[src/rtl/fetch_unit.sv]
// fetch_unit: single-outstanding-request instruction fetcher.
//
// Issues one instruction-memory read at a time from the current pc. It buffers
// the returned word for decode and handles branch redirects. A response to a
// request made stale by a redirect is dropped in DRAIN.
//
// Ports:
//   clk_i         sole clock, rising edge
//   rst_i         synchronous active-high reset
//   branch_i      redirect request (one cycle per taken branch)
//   target_i      branch target; bits [1:0] ignored
//   imem_req_o    read request, asserted only in ISSUE
//   imem_addr_o   read address (meaningful while imem_req_o=1)
//   imem_valid_i  read response strobe
//   imem_data_i   read response word
//   inst_valid_o  instruction buffer holds a valid instruction
//   inst_o        buffered instruction
//   inst_pc_o     fetch address of the buffered instruction
//   inst_ready_i  decode accepts the buffered instruction
module fetch_unit #(
   parameter logic [63:0] RESET_PC = 64'h0
) (
   input  logic        clk_i,
   input  logic        rst_i,
   input  logic        branch_i,
   input  logic [63:0] target_i,
   output logic        imem_req_o,
   output logic [63:0] imem_addr_o,
   input  logic        imem_valid_i,
   input  logic [31:0] imem_data_i,
   output logic        inst_valid_o,
   output logic [31:0] inst_o,
   output logic [63:0] inst_pc_o,
   input  logic        inst_ready_i
);

   localparam logic [2:0] StIdle  = 3'd0;
   localparam logic [2:0] StIssue = 3'd1;
   localparam logic [2:0] StWait  = 3'd2;
   localparam logic [2:0] StFull  = 3'd3;
   localparam logic [2:0] StDrain = 3'd4;

   logic [2:0]  state_q, state_d;
   logic [63:0] pc_q, pc_d;
   logic        inst_valid_q, inst_valid_d;
   logic [31:0] inst_q, inst_d;
   logic [63:0] inst_pc_q, inst_pc_d;
   logic [63:0] branch_pc;

   assign branch_pc = {target_i[63:2], 2'b00};

   always_comb begin
      state_d      = state_q;
      pc_d         = pc_q;
      inst_valid_d = inst_valid_q;
      inst_d       = inst_q;
      inst_pc_d    = inst_pc_q;

      unique case (state_q)
         StIdle:  state_d = StIssue;
         // The request leaves in this cycle; a redirect makes its answer stale.
         StIssue: state_d = branch_i ? StDrain : StWait;
         StWait: begin
            if (branch_i) begin
               // A response landing with the redirect is dropped right here.
               state_d = imem_valid_i ? StIssue : StDrain;
            end else if (imem_valid_i) begin
               state_d      = StFull;
               inst_d       = imem_data_i;
               inst_pc_d    = pc_q;
               inst_valid_d = 1'b1;
               pc_d         = pc_q + 64'd4;
            end
         end
         StFull: begin
            if (branch_i || inst_ready_i) begin
               state_d      = StIssue;
               inst_valid_d = 1'b0;
            end
         end
         StDrain: begin
            if (imem_valid_i) begin
               state_d = StIssue;
            end
         end
         default: state_d = StIdle;
      endcase

      // A redirect overrides any sequential pc update and flushes the buffer.
      if (branch_i) begin
         pc_d         = branch_pc;
         inst_valid_d = 1'b0;
      end
   end

   always_ff @(posedge clk_i) begin
      if (rst_i) begin
         state_q      <= StIdle;
         pc_q         <= RESET_PC;
         inst_valid_q <= 1'b0;
         inst_q       <= 32'h0;
         inst_pc_q    <= 64'h0;
      end else begin
         state_q      <= state_d;
         pc_q         <= pc_d;
         inst_valid_q <= inst_valid_d;
         inst_q       <= inst_d;
         inst_pc_q    <= inst_pc_d;
      end
   end

   assign imem_req_o   = (state_q == StIssue);
   assign imem_addr_o  = pc_q;
   assign inst_valid_o = inst_valid_q;
   assign inst_o       = inst_q;
   assign inst_pc_o    = inst_pc_q;

endmodule

[config.mk]
export PLATFORM = asap7
export DESIGN_NAME = fetch_unit
export DESIGN_NICKNAME = d
export VERILOG_FILES = /design/src/rtl/fetch_unit.sv
export SDC_FILE = /design/constraint.sdc
export NUM_CORES = 1
export LEC_CHECK = 0
export BUFFER_PORTS_ARGS = -buffer_cell BUFx2_ASAP7_75t_R
export CAP_MARGIN = 20
export CORE_UTILIZATION = 56
export CORNER = TC
export CTS_BUF_LIST = BUFx8_ASAP7_75t_R
export DETAILED_ROUTE_END_ITERATION = 10
export PLACE_DENSITY = 0.84
export SLEW_MARGIN = 15
export SYNTH_ARGS = -nofsm -noshare
export SYNTH_HDL_FRONTEND = slang
export SYNTH_SLANG_ARGS = --single-unit
[constraint.sdc]
# times in ps, capacitances in fF
create_clock -name clk_i -period 360 [get_ports clk_i]
set_input_delay 72 -clock clk_i [delete_from_list [all_inputs] [get_ports clk_i]]
set_output_delay 72 -clock clk_i [all_outputs]
set_load 1 [all_outputs]
# Yosys cells after proc, flatten, opt, wreduce, memory -nomap -nowiden

Index checks and enable logic that the tools add are counted.

Flip-flop bits (word level): 164
Input bits: 101
Output and inout port bits: 162
Logic and storage cells: 40

Add/subtract/negate cells: 1
Equality and inequality tests: 8
Multiplexer cells: 13
Bitwise logic cells: 1
Reductions and logical operators: 11

Operators with widths:

| operator                                                         | number |
|---|---|
| 64-bit two-way mux                                               | 3 |
| 64-bit by 3-bit adder with 64-bit output (second input constant) | 1 |
| 3-bit two-way mux                                                | 6 |
| 3-bit case mux with 5 select lines                               | 1 |
| 3-bit AND reduction                                              | 3 |
| 3-bit by 2-bit == test with 1-bit output (second input constant) | 2 |
| 2-bit != test (second input constant)                            | 3 |
| 2-bit nonzero test                                               | 3 |
| 2-bit AND reduction                                              | 2 |
| 3-bit by 1-bit == test with 1-bit output (second input constant) | 1 |
| 3-bit == test (second input constant)                            | 1 |
| 3-bit zero test                                                  | 1 |
| 3-bit != test (second input constant)                            | 1 |
| 1-bit two-way mux                                                | 2 |
| 1-bit case mux with 2 select lines                               | 1 |
| 2-bit OR reduction                                               | 1 |
| 1-bit logical OR                                                 | 1 |
| 1-bit NOT                                                        | 1 |

# Depth between registers and ports, before layout

Gate-level depths: netlist (run 1).

Depth after elaboration: 4
Mapped depth: 8

# Worst setup path after synthesis (run 1)

OpenSTA, ideal clock, no wires.

Path kind: register to register
From: register pc_q[17] (netlist: imem_addr_o[17])
To: register pc_q[55] (netlist: imem_addr_o[55])
Setup time: 21.4 ps
Arrival time: 315.9 ps
Required time: 338.6 ps
Slack: 22.8 ps
Cell stages (with the launch flop): 8
Path buffers: 2
Clock period less this slack: 337.2 ps
Path through: DFFHQNx1 OR4x1 BUFx2 OR5x1 OR3x1 BUFx2 OR5x1 NAND3x1

Cells in the longest elaborated chain, start to end: 4

Ends and longest elaborated chain:

| element                                  | line | source |
|---|---|---|
| start, declared                          | 44   | `logic [63:0] pc_q, pc_d;` |
| start signal, assigned                   | 105  | `pc_q <= pc_d;` |
| 64-bit by 3-bit adder with 64-bit output | 72   | `pc_d = pc_q + 64'd4;` |
| 64-bit two-way mux                       | 67   | `end else if (imem_valid_i) begin` |
| 64-bit two-way mux                       | 59   | `unique case (state_q)` |
| 64-bit two-way mux                       | 90   | `if (branch_i) begin` |

Every way passes these cells. The select of a mux whose other input is x is not followed.
A chain may end at the register's enable or synchronous reset.

# Final worst setup path (run 1)

From: register pc_q[6] (netlist: imem_addr_o[6])
To: register pc_q[47] (netlist: imem_addr_o[47])

The elaborated chain is that of the path after synthesis.

==> results of run 1 <==
[placed cells by master, fill, tap and decap left out, types with 7 or more instances in the layout]
cell	n
OAI21x1_ASAP7_75t_R	8
NOR2x1_ASAP7_75t_R	52
AO22x1_ASAP7_75t_R	7
BUFx6f_ASAP7_75t_R	8
BUFx2_ASAP7_75t_R	255
AND5x1_ASAP7_75t_R	16
AO221x1_ASAP7_75t_R	13
OA21x2_ASAP7_75t_R	29
OR3x1_ASAP7_75t_R	70
OR5x1_ASAP7_75t_R	20
NAND2x1_ASAP7_75t_R	68
BUFx3_ASAP7_75t_R	50
DFFHQNx1_ASAP7_75t_R	160
NOR3x1_ASAP7_75t_R	14
AO21x1_ASAP7_75t_R	25
OA211x2_ASAP7_75t_R	112
AND3x1_ASAP7_75t_R	39
BUFx8_ASAP7_75t_R	19
INVx1_ASAP7_75t_R	175
OR4x1_ASAP7_75t_R	61
OR2x2_ASAP7_75t_R	49
AND2x2_ASAP7_75t_R	24
AO32x1_ASAP7_75t_R	12
XNOR2x2_ASAP7_75t_R	9
AOI21x1_ASAP7_75t_R	15
AND4x1_ASAP7_75t_R	9
[power groups by stage]
stage | sequential [uW] | combinational, uW | clock [uW]
2_1_floorplan | 588 | 114 | 0
3_3_place_gp | 593 | 166 | 0
3_5_place_dp | 594 | 167 | 0
4_1_cts | 575 | 168 | 405
5_1_grt | 576 | 176 | 422
6_report | 575 | 168 | 405
[worst max-delay path, stage by stage (launching register included)]
cell and delay [ps]:
DFFHQNx1_ASAP7_75t_R 68, OR3x1_ASAP7_75t_R 56, OR2x2_ASAP7_75t_R 52, OR3x1_ASAP7_75t_R 57
BUFx3_ASAP7_75t_R 33, OA211x2_ASAP7_75t_R 31, AO221x1_ASAP7_75t_R 31
[layout make-up]
| cell class | instances | area share, % |
|---|---|---|
| Multi-Input combinational cell | 665 | 44.19 |
| Sequential cell | 160 | 29.98 |
| Timing Repair Buffer | 314 | 15.64 |
| Inverter | 173 | 4.882 |
| Clock buffer | 19 | 2.136 |
| Tap cell | 112 | 2.099 |
| Clock inverter | 13 | 0.9558 |
| Tie cell | 4 | 0.1124 |
[logic make-up after synthesis]
kind of cell	Yosys count
buffers and inverters	274
AND/OR/NAND/NOR	426
AO/OA/AOI/OAI	230
XOR/XNOR	9
flip-flops	160
other	1
[registers in the layout (all words and copies together) (netlist names)]
register	cells
state_q	3
inst_pc_o	62
inst_o	32
imem_addr_o	62
inst_valid_o	1
[how the worst max path moves through the flow]
stage | from | slack (ps) | cells after the start | to
6_report | imem_addr_o[6] | 19 | 6 | imem_addr_o[47]
5_1_grt | imem_addr_o[6] | 16 | 6 | imem_addr_o[47]
4_1_cts | imem_addr_o[6] | 26 | 6 | imem_addr_o[47]
3_5_place_dp | imem_addr_o[6] | 31 | 6 | imem_addr_o[54]
3_3_place_gp | imem_addr_o[6] | 33 | 6 | imem_addr_o[54]
2_1_floorplan | imem_addr_o[17] | 23 | 7 | imem_addr_o[55]
[through the flow]
| stage | hold slack [ps] | instances | worst slack (ps) | instance area (sq um) | total power [uW] |
|---|---|---|---|---|---|
| 2_1_floorplan | 56.37 | 1103 | 22.79 | 130.7 | 702.3 |
| 3_5_place_dp | 59.20 | 1428 | 31.31 | 150.8 | 761.2 |
| 6_report | 27.13 | 1460 | 19.40 | 155.6 | 1149 |
| 4_1_cts | 26.65 | 1460 | 25.81 | 155.6 | 1148 |
| 5_1_grt | 24.04 | 1460 | 15.68 | 155.6 | 1174 |
| 3_3_place_gp | 58.69 | 1428 | 32.73 | 150.8 | 759.3 |
[routing by layer]
| layer | vias to the layer above | part of all wire, % |
|---|---|---|
| M2 | 5883 | 35 |
| M1 | 4288 | - |
| M5 | 15 | 4.1 |
| M7 | - | 0.17 |
| M4 | 178 | 15 |
| M3 | 1037 | 46 |
| M6 | 5 | 0.23 |
==> results by group, run 1 <==
Yosys
  • Number of storage elements in the synthesis netlist: between 150 and 200
  • Post-synthesis compound-gate area fraction: between 20 and 25%
  • Prevailing post-synth register cell: DFFHQNx1_ASAP7_75t_R
  • Summed instance area of the synthesized netlist: around 130 sq um
  • Most numerous cell types in the synthesized netlist: INVx1_ASAP7_75t_R, DFFHQNx1_ASAP7_75t_R, OA211x2_ASAP7_75t_R
  • Combinational family with the most area after synthesis: simple AND/OR/NAND/NOR gates
  • Yosys Warn Count: 1
  • Yosys top cell area share: a little over a third
  • FFs w/ async S/R, synth: 0%
  • Simple-gate area share of the yosys netlist: between 30% and 40%
  • Sequential cell area fraction in the yosys report: 35.73%
  • Leading cell type by number of instances after synthesis: INVx1_ASAP7_75t_R
  • Synthesized area divided by synthesized cell count: ~0.12 sq um
  • Adder-cell area share of the yosys netlist: 0%
  • Count of mapped cells out of synthesis: 1100
  • Synth unique cells: 33
  • Top post-synthesis cells by area: DFFHQNx1_ASAP7_75t_R, OA211x2_ASAP7_75t_R, INVx1_ASAP7_75t_R, BUFx2_ASAP7_75t_R, OR4x1_ASAP7_75t_R
  • Cell taking the most area after synthesis: DFFHQNx1_ASAP7_75t_R
  • Share of the synthesized netlist area taken by xor and xnor gates: under 10%

Clock tree
  • Largest buffer count on any clock path: 2
  • Post-CTS clock slew at the launch and capture registers of the worst setup and hold paths: approximately 21 ps
  • Clock Latency Late Sink: 66 ps
  • Clock buffer count from CTS: 17
  • Number of post-CTS setup repair buffers: 0
  • Root buf cell: BUFx8_ASAP7_75t_R
  • Cts repair resizes: 0
  • CTS hold repair buffers: 0
  • CTS sink cnt: between 150 and 200
  • H-tree depth: 4
  • Clock tree from TritonCTS: done

Placement
  • Count of input and output buffers: roughly 260
  • Detailed Place HPWL: between 2000 and 3000 um
  • Routability-driven placement congestion ratio: 0.6330

Critical path
  • Setup Crit Path Kind: register to register
  • Category of the worst setup path capture point: register
  • Sort of element at the start of the critical path: register
  • Worst reg2reg path depth: 6
  • Maximum fanout encountered on the critical timing path: 12
  • Endpoint required time on the critical path: roughly 420 ps
  • Worst path arrival time: about 400 ps
  • Startpoint of the most critical register-to-register path: imem_addr_o[6]
  • Register-to-register setup slack: between 15 and 20 ps
  • Reg-to-Reg End: imem_addr_o[47]

Die
  • FP Rows: 56
  • Top Ports: 263
  • Starting utilization of the core area: roughly 57%
  • DIE AREA: 298.3 sq um
  • Height of the die: about 17 um
  • Die width: approximately 17 um
  • Standard cell core area: 230.2 sq um

Routing
  • Remaining routing DRC violations: 0
  • First-pass DRT Iterations: 4
  • Overall routed net length: 3443 um
  • WL per Instance: between 2 and 2.5 um
  • Detail-routed via count per cell: around 7.8
  • Length of routed M4 wiring: slightly above 500 um
  • Detailed-routed wire length on M3: 1569 um
  • M2 WL: about 1200 um
  • Number of violations reported at the end of detailed-routing iteration 0: roughly 270
  • Number of antenna-violating nets in the routed design: 0
  • Via total after detailed routing: ~11000

Min path
  • End point of the worst hold path: imem_addr_o[7]
  • Type of the worst min-delay path: input port to register
  • Origin of the worst min-delay path: target_i[7]
  • Number of cells on the worst hold path: 3

Pwr
  • Largest voltage drop on the vdd net: 2.903 mV
  • P_int: roughly 830 uW
  • Clock network fraction of design power: a little over a third
  • Cell leakage power: 0.1490 uW
  • Power dissipated by switching net loads: around 320 uW
  • Sequential cell fraction of total power: between 50% and 60%
  • Power density relative to cell area: 7384 nW/um^2
  • Relative contribution of combinational cells to total power: 14.7%
  • Switching power as a share of total power: 27.49%

STA
  • Summed negative setup slack over all endpoints: 0 ps
  • Hold violation total from the final report: 0
  • Setup violation total in the final timing report: 0
  • Post-layout min period: 340.6 ps
  • Final Slew Violations: 0
  • Final setup skew: between 6 and 7 ps
  • Slew Limit Headroom: 51.34%
  • Ratio of final minimum period to clock period: approximately 95%
  • Unrepaired setup endpoints after global routing: false
  • Peak clock frequency supported by timing: about 3000 MHz
  • Least-Margin Pin Slew: between 150 and 200 ps

Layout
  • Total of fill cells in the finished design: 1225
  • Ratio of cells with drive above 1 in the final layout: 42.51%
  • # nets final: 1436
  • Final antenna diode count: 0
  • Area added between synthesis and finish: 19.15%
  • Area taken by multi-input logic gates: about 69 sq um
  • Sequential Area: between 40 and 50 sq um
  • Finished Core Util: roughly two thirds

Run status
  • Outcome: complete, no violations

GRT
  • Total global-route track usage: 13.49%
  • M2 track utilization from global routing: 32.61%
  • Wire length of the first global-routing pass: approximately 5200 um
  • Via count of the first global-routing pass: a little over 10000
  • Most crowded layer after global routing: M2
  • Remaining Overflow, GRT: 0
  • Routing usage on M4: around 4.1%
  • M3 Resource Use GR: between 20% and 30%
  • Pin count of the biggest net entering global routing: 97

Run
  • Max capacitance violation total: 0
(Power assumes the default switching activity.)
==> run 2: changes to the inputs <==
--- a/config.mk
+++ b/config.mk
@@ -7,11 +7,13 @@
 export LEC_CHECK = 0
 export BUFFER_PORTS_ARGS = -buffer_cell BUFx2_ASAP7_75t_R
 export CAP_MARGIN = 20
-export CORE_UTILIZATION = 56
+export CELL_PAD_IN_SITES_DETAIL_PLACEMENT = 1
+export CELL_PAD_IN_SITES_GLOBAL_PLACEMENT = 2
+export CORE_UTILIZATION = 34
 export CORNER = TC
 export CTS_BUF_LIST = BUFx8_ASAP7_75t_R
 export DETAILED_ROUTE_END_ITERATION = 10
-export PLACE_DENSITY = 0.84
+export PLACE_DENSITY_LB_ADDON = 0.1
 export SLEW_MARGIN = 15
 export SYNTH_ARGS = -nofsm -noshare
 export SYNTH_HDL_FRONTEND = slang
==> results by group, run 2 (synthesis gave the netlist of run 1 again) <==
Critical path
  • Setup Crit Path Kind: register to register (unchanged)
  • Endpoint required time on the critical path: 421 ps (was 418 ps)
  • Crit path cell chain: OR4x1 > OR5x1 > OR3x1 > BUFx3 > OA211x2 > AO221x1 (was OR3x1 > OR2x2 > OR3x1 > BUFx3 > OA211x2 > AO221x1)
  • Worst path arrival time: 404 ps (was 399 ps)
  • Max stage delay on crit path: 71 ps (was 68 ps)
  • Startpoint of the most critical register-to-register path: imem_addr_o[21] (was imem_addr_o[6])
  • Category of the worst setup path capture point: register (unchanged)
  • Register-to-register setup slack: 18 ps (was 19 ps)
  • Crit path from: imem_addr_o[21] (was imem_addr_o[6])
  • Critical Path Slowest Stage Cell: DFFHQNx1_ASAP7_75t_R (unchanged)
  • Maximum fanout encountered on the critical timing path: 7 (was 12)
  • Sort of element at the start of the critical path: register (unchanged)

GRT
  • Wire length of the first global-routing pass: 6128 um (was 5236 um)
  • M3 Resource Use GR: 19.67% (was 25.28%)
  • Most crowded layer after global routing: M2 (unchanged)
  • M2 track utilization from global routing: 26.81% (was 32.61%)
  • Routing usage on M4: 3.161% (was 4.128%)
  • Remaining Overflow, GRT: 0 (unchanged)
  • Total global-route track usage: 10.77% (was 13.49%)
  • Via count of the first global-routing pass: 10556 (was 10228)
  • Pin count of the biggest net entering global routing: 72 (was 97)

Clock tree
  • Clock Latency Late Sink: 67 ps (was 66 ps)
  • Root buf cell: BUFx8_ASAP7_75t_R (unchanged)
  • H-tree depth: 4 (unchanged)
  • Post-CTS clock slew at the launch and capture registers of the worst setup and hold paths: 20 ps (was 21 ps)
  • Number of post-CTS setup repair buffers: 0 (unchanged)
  • CTS hold repair buffers: 0 (unchanged)
  • Clock buffer count from CTS: 17 (unchanged)
  • Clock tree from TritonCTS: done (unchanged)
  • Largest buffer count on any clock path: 2 (unchanged)
  • Cts repair resizes: 0 (unchanged)
  • CTS sink cnt: 160 (unchanged)

Placement
  • Cell Count Post-Placement: 1470 (was 1428)
  • Post-place instance area: 152.9 sq um (was 150.8 sq um)
  • Routability-driven placement congestion ratio: 0.5788 (was 0.6330)
  • Detailed Place HPWL: 3116 um (was 2549 um)
  • Count of input and output buffers: 256 (unchanged)

STA
  • Hold violation total from the final report: 0 (unchanged)
  • Peak clock frequency supported by timing: 2921 MHz (was 2936 MHz)
  • Ratio of final minimum period to clock period: 95.11% (was 94.61%)
  • Least-Margin Pin Slew: 155.5 ps (was 155.7 ps)
  • Setup violation total in the final timing report: 0 (unchanged)
  • Summed negative setup slack over all endpoints: 0 ps (unchanged)
  • Post-layout min period: 342.4 ps (was 340.6 ps)
  • Unrepaired setup endpoints after global routing: false (unchanged)
  • Slew Limit Headroom: 51.42% (was 51.34%)
  • Final setup skew: 5.844 ps (was 6.076 ps)
  • Final Slew Violations: 0 (unchanged)

Layout
  • Ratio of cells with drive above 1 in the final layout: 43.23% (was 42.51%)
  • Design area: 157.4 sq um (was 155.6 sq um)
  • # nets final: 1446 (was 1436)
  • Total of fill cells in the finished design: 2597 (was 1225)
  • Final antenna diode count: 0 (unchanged)
  • Area added between synthesis and finish: 20.54% (was 19.15%)
  • Commonest non-fill, non-tap cell in the layout: BUFx2_ASAP7_75t_R (unchanged)
  • Most frequent cells in the layout: BUFx2_ASAP7_75t_R, INVx1_ASAP7_75t_R, DFFHQNx1_ASAP7_75t_R (unchanged)
  • Count of non-filler cells in the finished layout: 1502 (was 1460)

Die
  • DIE AREA: 466.5 sq um (was 298.3 sq um)
  • Starting utilization of the core area: 34.37% (was 56.72%)
  • Die width: 21.60 um (was 17.27 um)
  • Top Ports: 263 (unchanged)
  • Height of the die: 21.60 um (was 17.27 um)
  • Standard cell core area: 380.0 sq um (was 230.2 sq um)
  • FP Rows: 72 (was 56)

Run status
  • Outcome: complete, no violations (unchanged)

Min path
  • Type of the worst min-delay path: input port to register (unchanged)
  • Origin of the worst min-delay path: target_i[7] (unchanged)

Routing
  • Number of violations reported at the end of detailed-routing iteration 0: 263 (was 274)
  • Number of antenna-violating nets in the routed design: 0 (unchanged)
  • Detail-routed via count per cell: 7.528 (was 7.812)
  • Remaining routing DRC violations: 0 (unchanged)
  • Via total after detailed routing: 11307 (was 11406)
  • WL per Instance: 2.818 um (was 2.358 um)
  • First-pass DRT Iterations: 4 (unchanged)
  • Overall routed net length: 4233 um (was 3443 um)

Pwr
  • Largest voltage drop on the vdd net: 2.337 mV (was 2.903 mV)
  • Power Total: 1159 uW (was 1149 uW)
  • Cell leakage power: 0.1512 uW (was 0.1490 uW)
  • Power density relative to cell area: 7363 nW/um^2 (was 7384 nW/um^2)

Run
  • Max capacitance violation total: 0 (unchanged)
run 2: report_power, final:
part	leakage [uW]	switching, uW	internal [uW]
clock network	0.00569	228	182
registers	0.0355	21.0	552
logic	0.110	88.6	87.8
total	0.151	338	821
run 2: worst max-delay path, delay by kind of cell (launching register included):
family / cells / cell delay, ps
and+or+nand+nor: 3 / 167
DFF: 1 / 71
buffers and inverters: 1 / 35
AOI/OAI and AO/OA: 2 / 62
run 2: path summary, 6_finish.rpt:
path,end,depth (start not counted)
min,imem_addr_o[7],3
max,imem_addr_o[47],6
min reg2reg,inst_pc_o[54],1
max reg2reg,imem_addr_o[47],6
run 2: final cells by class:
cell class / count / area (sq um) / share of cell area, %
multi-input combinational: 665 / 68.76 / 43.68
clock inverter: 15 / 1.589 / 1.010
tap: 144 / 4.199 / 2.667
sequential: 160 / 46.66 / 29.64
tie: 4 / 0.1750 / 0.1111
inverter: 173 / 7.625 / 4.844
timing repair buffer: 324 / 25.44 / 16.16
clock buffer: 17 / 2.974 / 1.889
run 2: per-layer routing:
metal	routed length, um	part of all wire (%)
M2	1862	44
M3	1843	44
M4	352	8.3
M5	175	4.1
M6	0	0
M7	0	0
run 2: metrics by stage:
step	setup slack, ps	utilization (%)	hold WS, ps
finish	17.60	41.43	26.74
global route	11.49	41.43	21.60
CTS	19.64	41.43	22.00
detailed placement	24.43	40.22	58.27
global placement	28.91	40.22	58.53
floorplan	22.79	-	56.37
==> run 3: changes to the inputs <==
--- a/config.mk
+++ b/config.mk
@@ -5,7 +5,7 @@
 export SDC_FILE = /design/constraint.sdc
 export NUM_CORES = 1
 export LEC_CHECK = 0
-export BUFFER_PORTS_ARGS = -buffer_cell BUFx2_ASAP7_75t_R
+export BUFFER_PORTS_ARGS = -buffer_cell BUFx3_ASAP7_75t_R
 export CAP_MARGIN = 20
 export CELL_PAD_IN_SITES_DETAIL_PLACEMENT = 1
 export CELL_PAD_IN_SITES_GLOBAL_PLACEMENT = 2
@@ -13,6 +13,7 @@
 export CORNER = TC
 export CTS_BUF_LIST = BUFx8_ASAP7_75t_R
 export DETAILED_ROUTE_END_ITERATION = 10
+export MAX_ROUTING_LAYER = M5
 export PLACE_DENSITY_LB_ADDON = 0.1
 export SLEW_MARGIN = 15
 export SYNTH_ARGS = -nofsm -noshare
==> results by group, run 3 (synthesis gave the netlist of run 1 again) <==
Critical path
  • Sort of element at the start of the critical path: register (unchanged)
  • Category of the worst setup path capture point: register (unchanged)
  • Setup Crit Path Kind: register to register (unchanged)
  • Maximum fanout encountered on the critical timing path: 6 (was 7)
  • Worst path arrival time: 393 ps (was 404 ps)
  • Endpoint required time on the critical path: 420 ps (was 421 ps)

GRT
  • Via count of the first global-routing pass: 10603 (was 10556)
  • Total global-route track usage: 14.10% (was 10.77%)
  • Wire length of the first global-routing pass: 6170 um (was 6128 um)
  • Pin count of the biggest net entering global routing: 100 (was 72)
  • Routing usage on M4: 3.987% (was 3.161%)
  • Most crowded layer after global routing: M2 (unchanged)
  • M3 Resource Use GR: 19.82% (was 19.67%)
  • M2 track utilization from global routing: 26.71% (was 26.81%)
  • Remaining Overflow, GRT: 0 (unchanged)

STA
  • Hold_ws: 25.30 ps (was 26.74 ps)
  • Final setup skew: 5.231 ps (was 5.844 ps)
  • Summed negative setup slack over all endpoints: 0 ps (unchanged)
  • Setup violation total in the final timing report: 0 (unchanged)
  • Ratio of final minimum period to clock period: 92.36% (was 95.11%)
  • Least-Margin Pin Slew: 148.5 ps (was 155.5 ps)
  • Hold violation total from the final report: 0 (unchanged)
  • Post-layout min period: 332.5 ps (was 342.4 ps)
  • Unrepaired setup endpoints after global routing: false (unchanged)
  • Final Slew Violations: 0 (unchanged)
  • Peak clock frequency supported by timing: 3008 MHz (was 2921 MHz)
  • Slew Limit Headroom: 53.60% (was 51.42%)

Placement
  • Detailed Place HPWL: 3120 um (was 3116 um)
  • Routability-driven placement congestion ratio: 0.6195 (was 0.5788)
  • Count of input and output buffers: 256 (unchanged)

Run status
  • Outcome: complete, no violations (unchanged)

Routing
  • Number of antenna-violating nets in the routed design: 0 (unchanged)
  • Number of violations reported at the end of detailed-routing iteration 0: 258 (was 263)
  • Overall routed net length: 4217 um (was 4233 um)
  • Via total after detailed routing: 11345 (was 11307)
  • Detail-routed via count per cell: 7.563 (was 7.528)
  • First-pass DRT Iterations: 4 (unchanged)
  • WL per Instance: 2.811 um (was 2.818 um)
  • Remaining routing DRC violations: 0 (unchanged)

Pwr
  • Power dissipated by switching net loads: 327.6 uW (was 337.8 uW)
  • Power density relative to cell area: 7249 nW/um^2 (was 7363 nW/um^2)
  • Cell leakage power: 0.1637 uW (was 0.1512 uW)
  • P_int: 839.4 uW (was 821.2 uW)
  • Clock network fraction of design power: 34.7% (was 35.4%)
  • Relative contribution of combinational cells to total power: 16.1% (was 15.2%)
  • Switching power as a share of total power: 28.07% (was 29.14%)
  • Largest voltage drop on the vdd net: 3.351 mV (was 2.337 mV)
  • Sequential cell fraction of total power: 49.2% (was 49.4%)

Die
  • Standard cell core area: 380.0 sq um (unchanged)
  • Top Ports: 263 (unchanged)
  • FP Rows: 72 (unchanged)
  • Starting utilization of the core area: 34.37% (unchanged)
  • Height of the die: 21.60 um (unchanged)
  • Die width: 21.60 um (unchanged)
  • DIE AREA: 466.5 sq um (unchanged)

Layout
  • # nets final: 1444 (was 1446)
  • Ratio of cells with drive above 1 in the final layout: 42.85% (was 43.23%)
  • Final antenna diode count: 0 (unchanged)
  • Total of fill cells in the finished design: 2516 (was 2597)
  • Most frequent cells in the layout: BUFx3_ASAP7_75t_R, INVx1_ASAP7_75t_R, DFFHQNx1_ASAP7_75t_R (was BUFx2_ASAP7_75t_R, INVx1_ASAP7_75t_R, DFFHQNx1_ASAP7_75t_R)
  • Commonest non-fill, non-tap cell in the layout: BUFx3_ASAP7_75t_R (was BUFx2_ASAP7_75t_R)
  • Area added between synthesis and finish: 23.29% (was 20.54%)

Clock tree
  • H-tree depth: 4 (unchanged)
  • Cts repair resizes: 0 (unchanged)
  • Largest buffer count on any clock path: 2 (unchanged)
  • Clock tree from TritonCTS: done (unchanged)
  • Clock Latency Late Sink: 67 ps (about the same)
  • CTS sink cnt: 160 (unchanged)
  • Number of post-CTS setup repair buffers: 0 (unchanged)
  • Post-CTS clock slew at the launch and capture registers of the worst setup and hold paths: 19 ps (was 20 ps)
  • CTS hold repair buffers: 0 (unchanged)
  • Clock buffer count from CTS: 17 (unchanged)
  • Root buf cell: BUFx8_ASAP7_75t_R (unchanged)

Min path
  • Type of the worst min-delay path: input port to register (unchanged)

Run
  • Max capacitance violation total: 0 (unchanged)
==> run 3: cell types whose count changed in the layout (fill, tap and decap cells not counted), sizes merged <==
cell,before,now
INV,187,186
BUF,341,340
==> run 3: final timing paths <==
kind / end / cells after the start / from / slack [ps]
worst max-delay path: imem_addr_o[48] / 5 / imem_addr_o[15] / 28
worst min-delay path: imem_addr_o[7] / 3 / target_i[7] / 25
worst max register to register: imem_addr_o[48] / 5 / imem_addr_o[15] / 28
worst min register to register: inst_pc_o[30] / 1 / inst_pc_o[30] / 59
==> run 3: worst max-delay path, stage by stage, from the launching register on <==
cell	delay, ps
DFFHQNx1_ASAP7_75t_R	67
OR4x1_ASAP7_75t_R	66
OR4x1_ASAP7_75t_R	59
OR4x1_ASAP7_75t_R	61
OA211x2_ASAP7_75t_R	40
AO221x1_ASAP7_75t_R	31
==> run 3: area by class of cell <==
class	count	area (sq um)	share of cell area (%)
clock buffer	18	3.149	1.956
tie	4	0.1750	0.1087
clock inverter	14	1.356	0.8422
multi-input combinational	665	68.76	42.71
timing repair buffer	322	29.10	18.07
sequential	160	46.66	28.98
tap	144	4.199	2.608
inverter	173	7.611	4.727
==> run 3: power groups by stage <==
stage / logic, uW / registers [uW] / clock network (uW)
floorplan: 114 / 588 / 0
global placement: 189 / 593 / 0
detailed placement: 190 / 594 / 0
CTS: 190 / 574 / 412
global route: 199 / 575 / 427
finish: 188 / 574 / 404
==> run 3: metrics by stage <==
step	utilization (%)	cells	total power, uW	area, sq um	worst slack (ps)
2_1_floorplan	-	1103	702.3	130.7	22.79
3_3_place_gp	41.18	1468	782.5	156.5	30.82
3_5_place_dp	41.18	1468	783.1	156.5	27.92
4_1_cts	42.37	1500	1177	161.0	25.63
5_1_grt	42.37	1500	1201	161.0	18.65
6_report	42.37	1500	1167	161.0	27.52
==> run 3: per-layer routing <==
layer,share of wire (%),wire length (um)
M7,0,0
M2,43,1818
M6,0,0
M3,44,1852
M5,3.5,149
M4,9.4,397
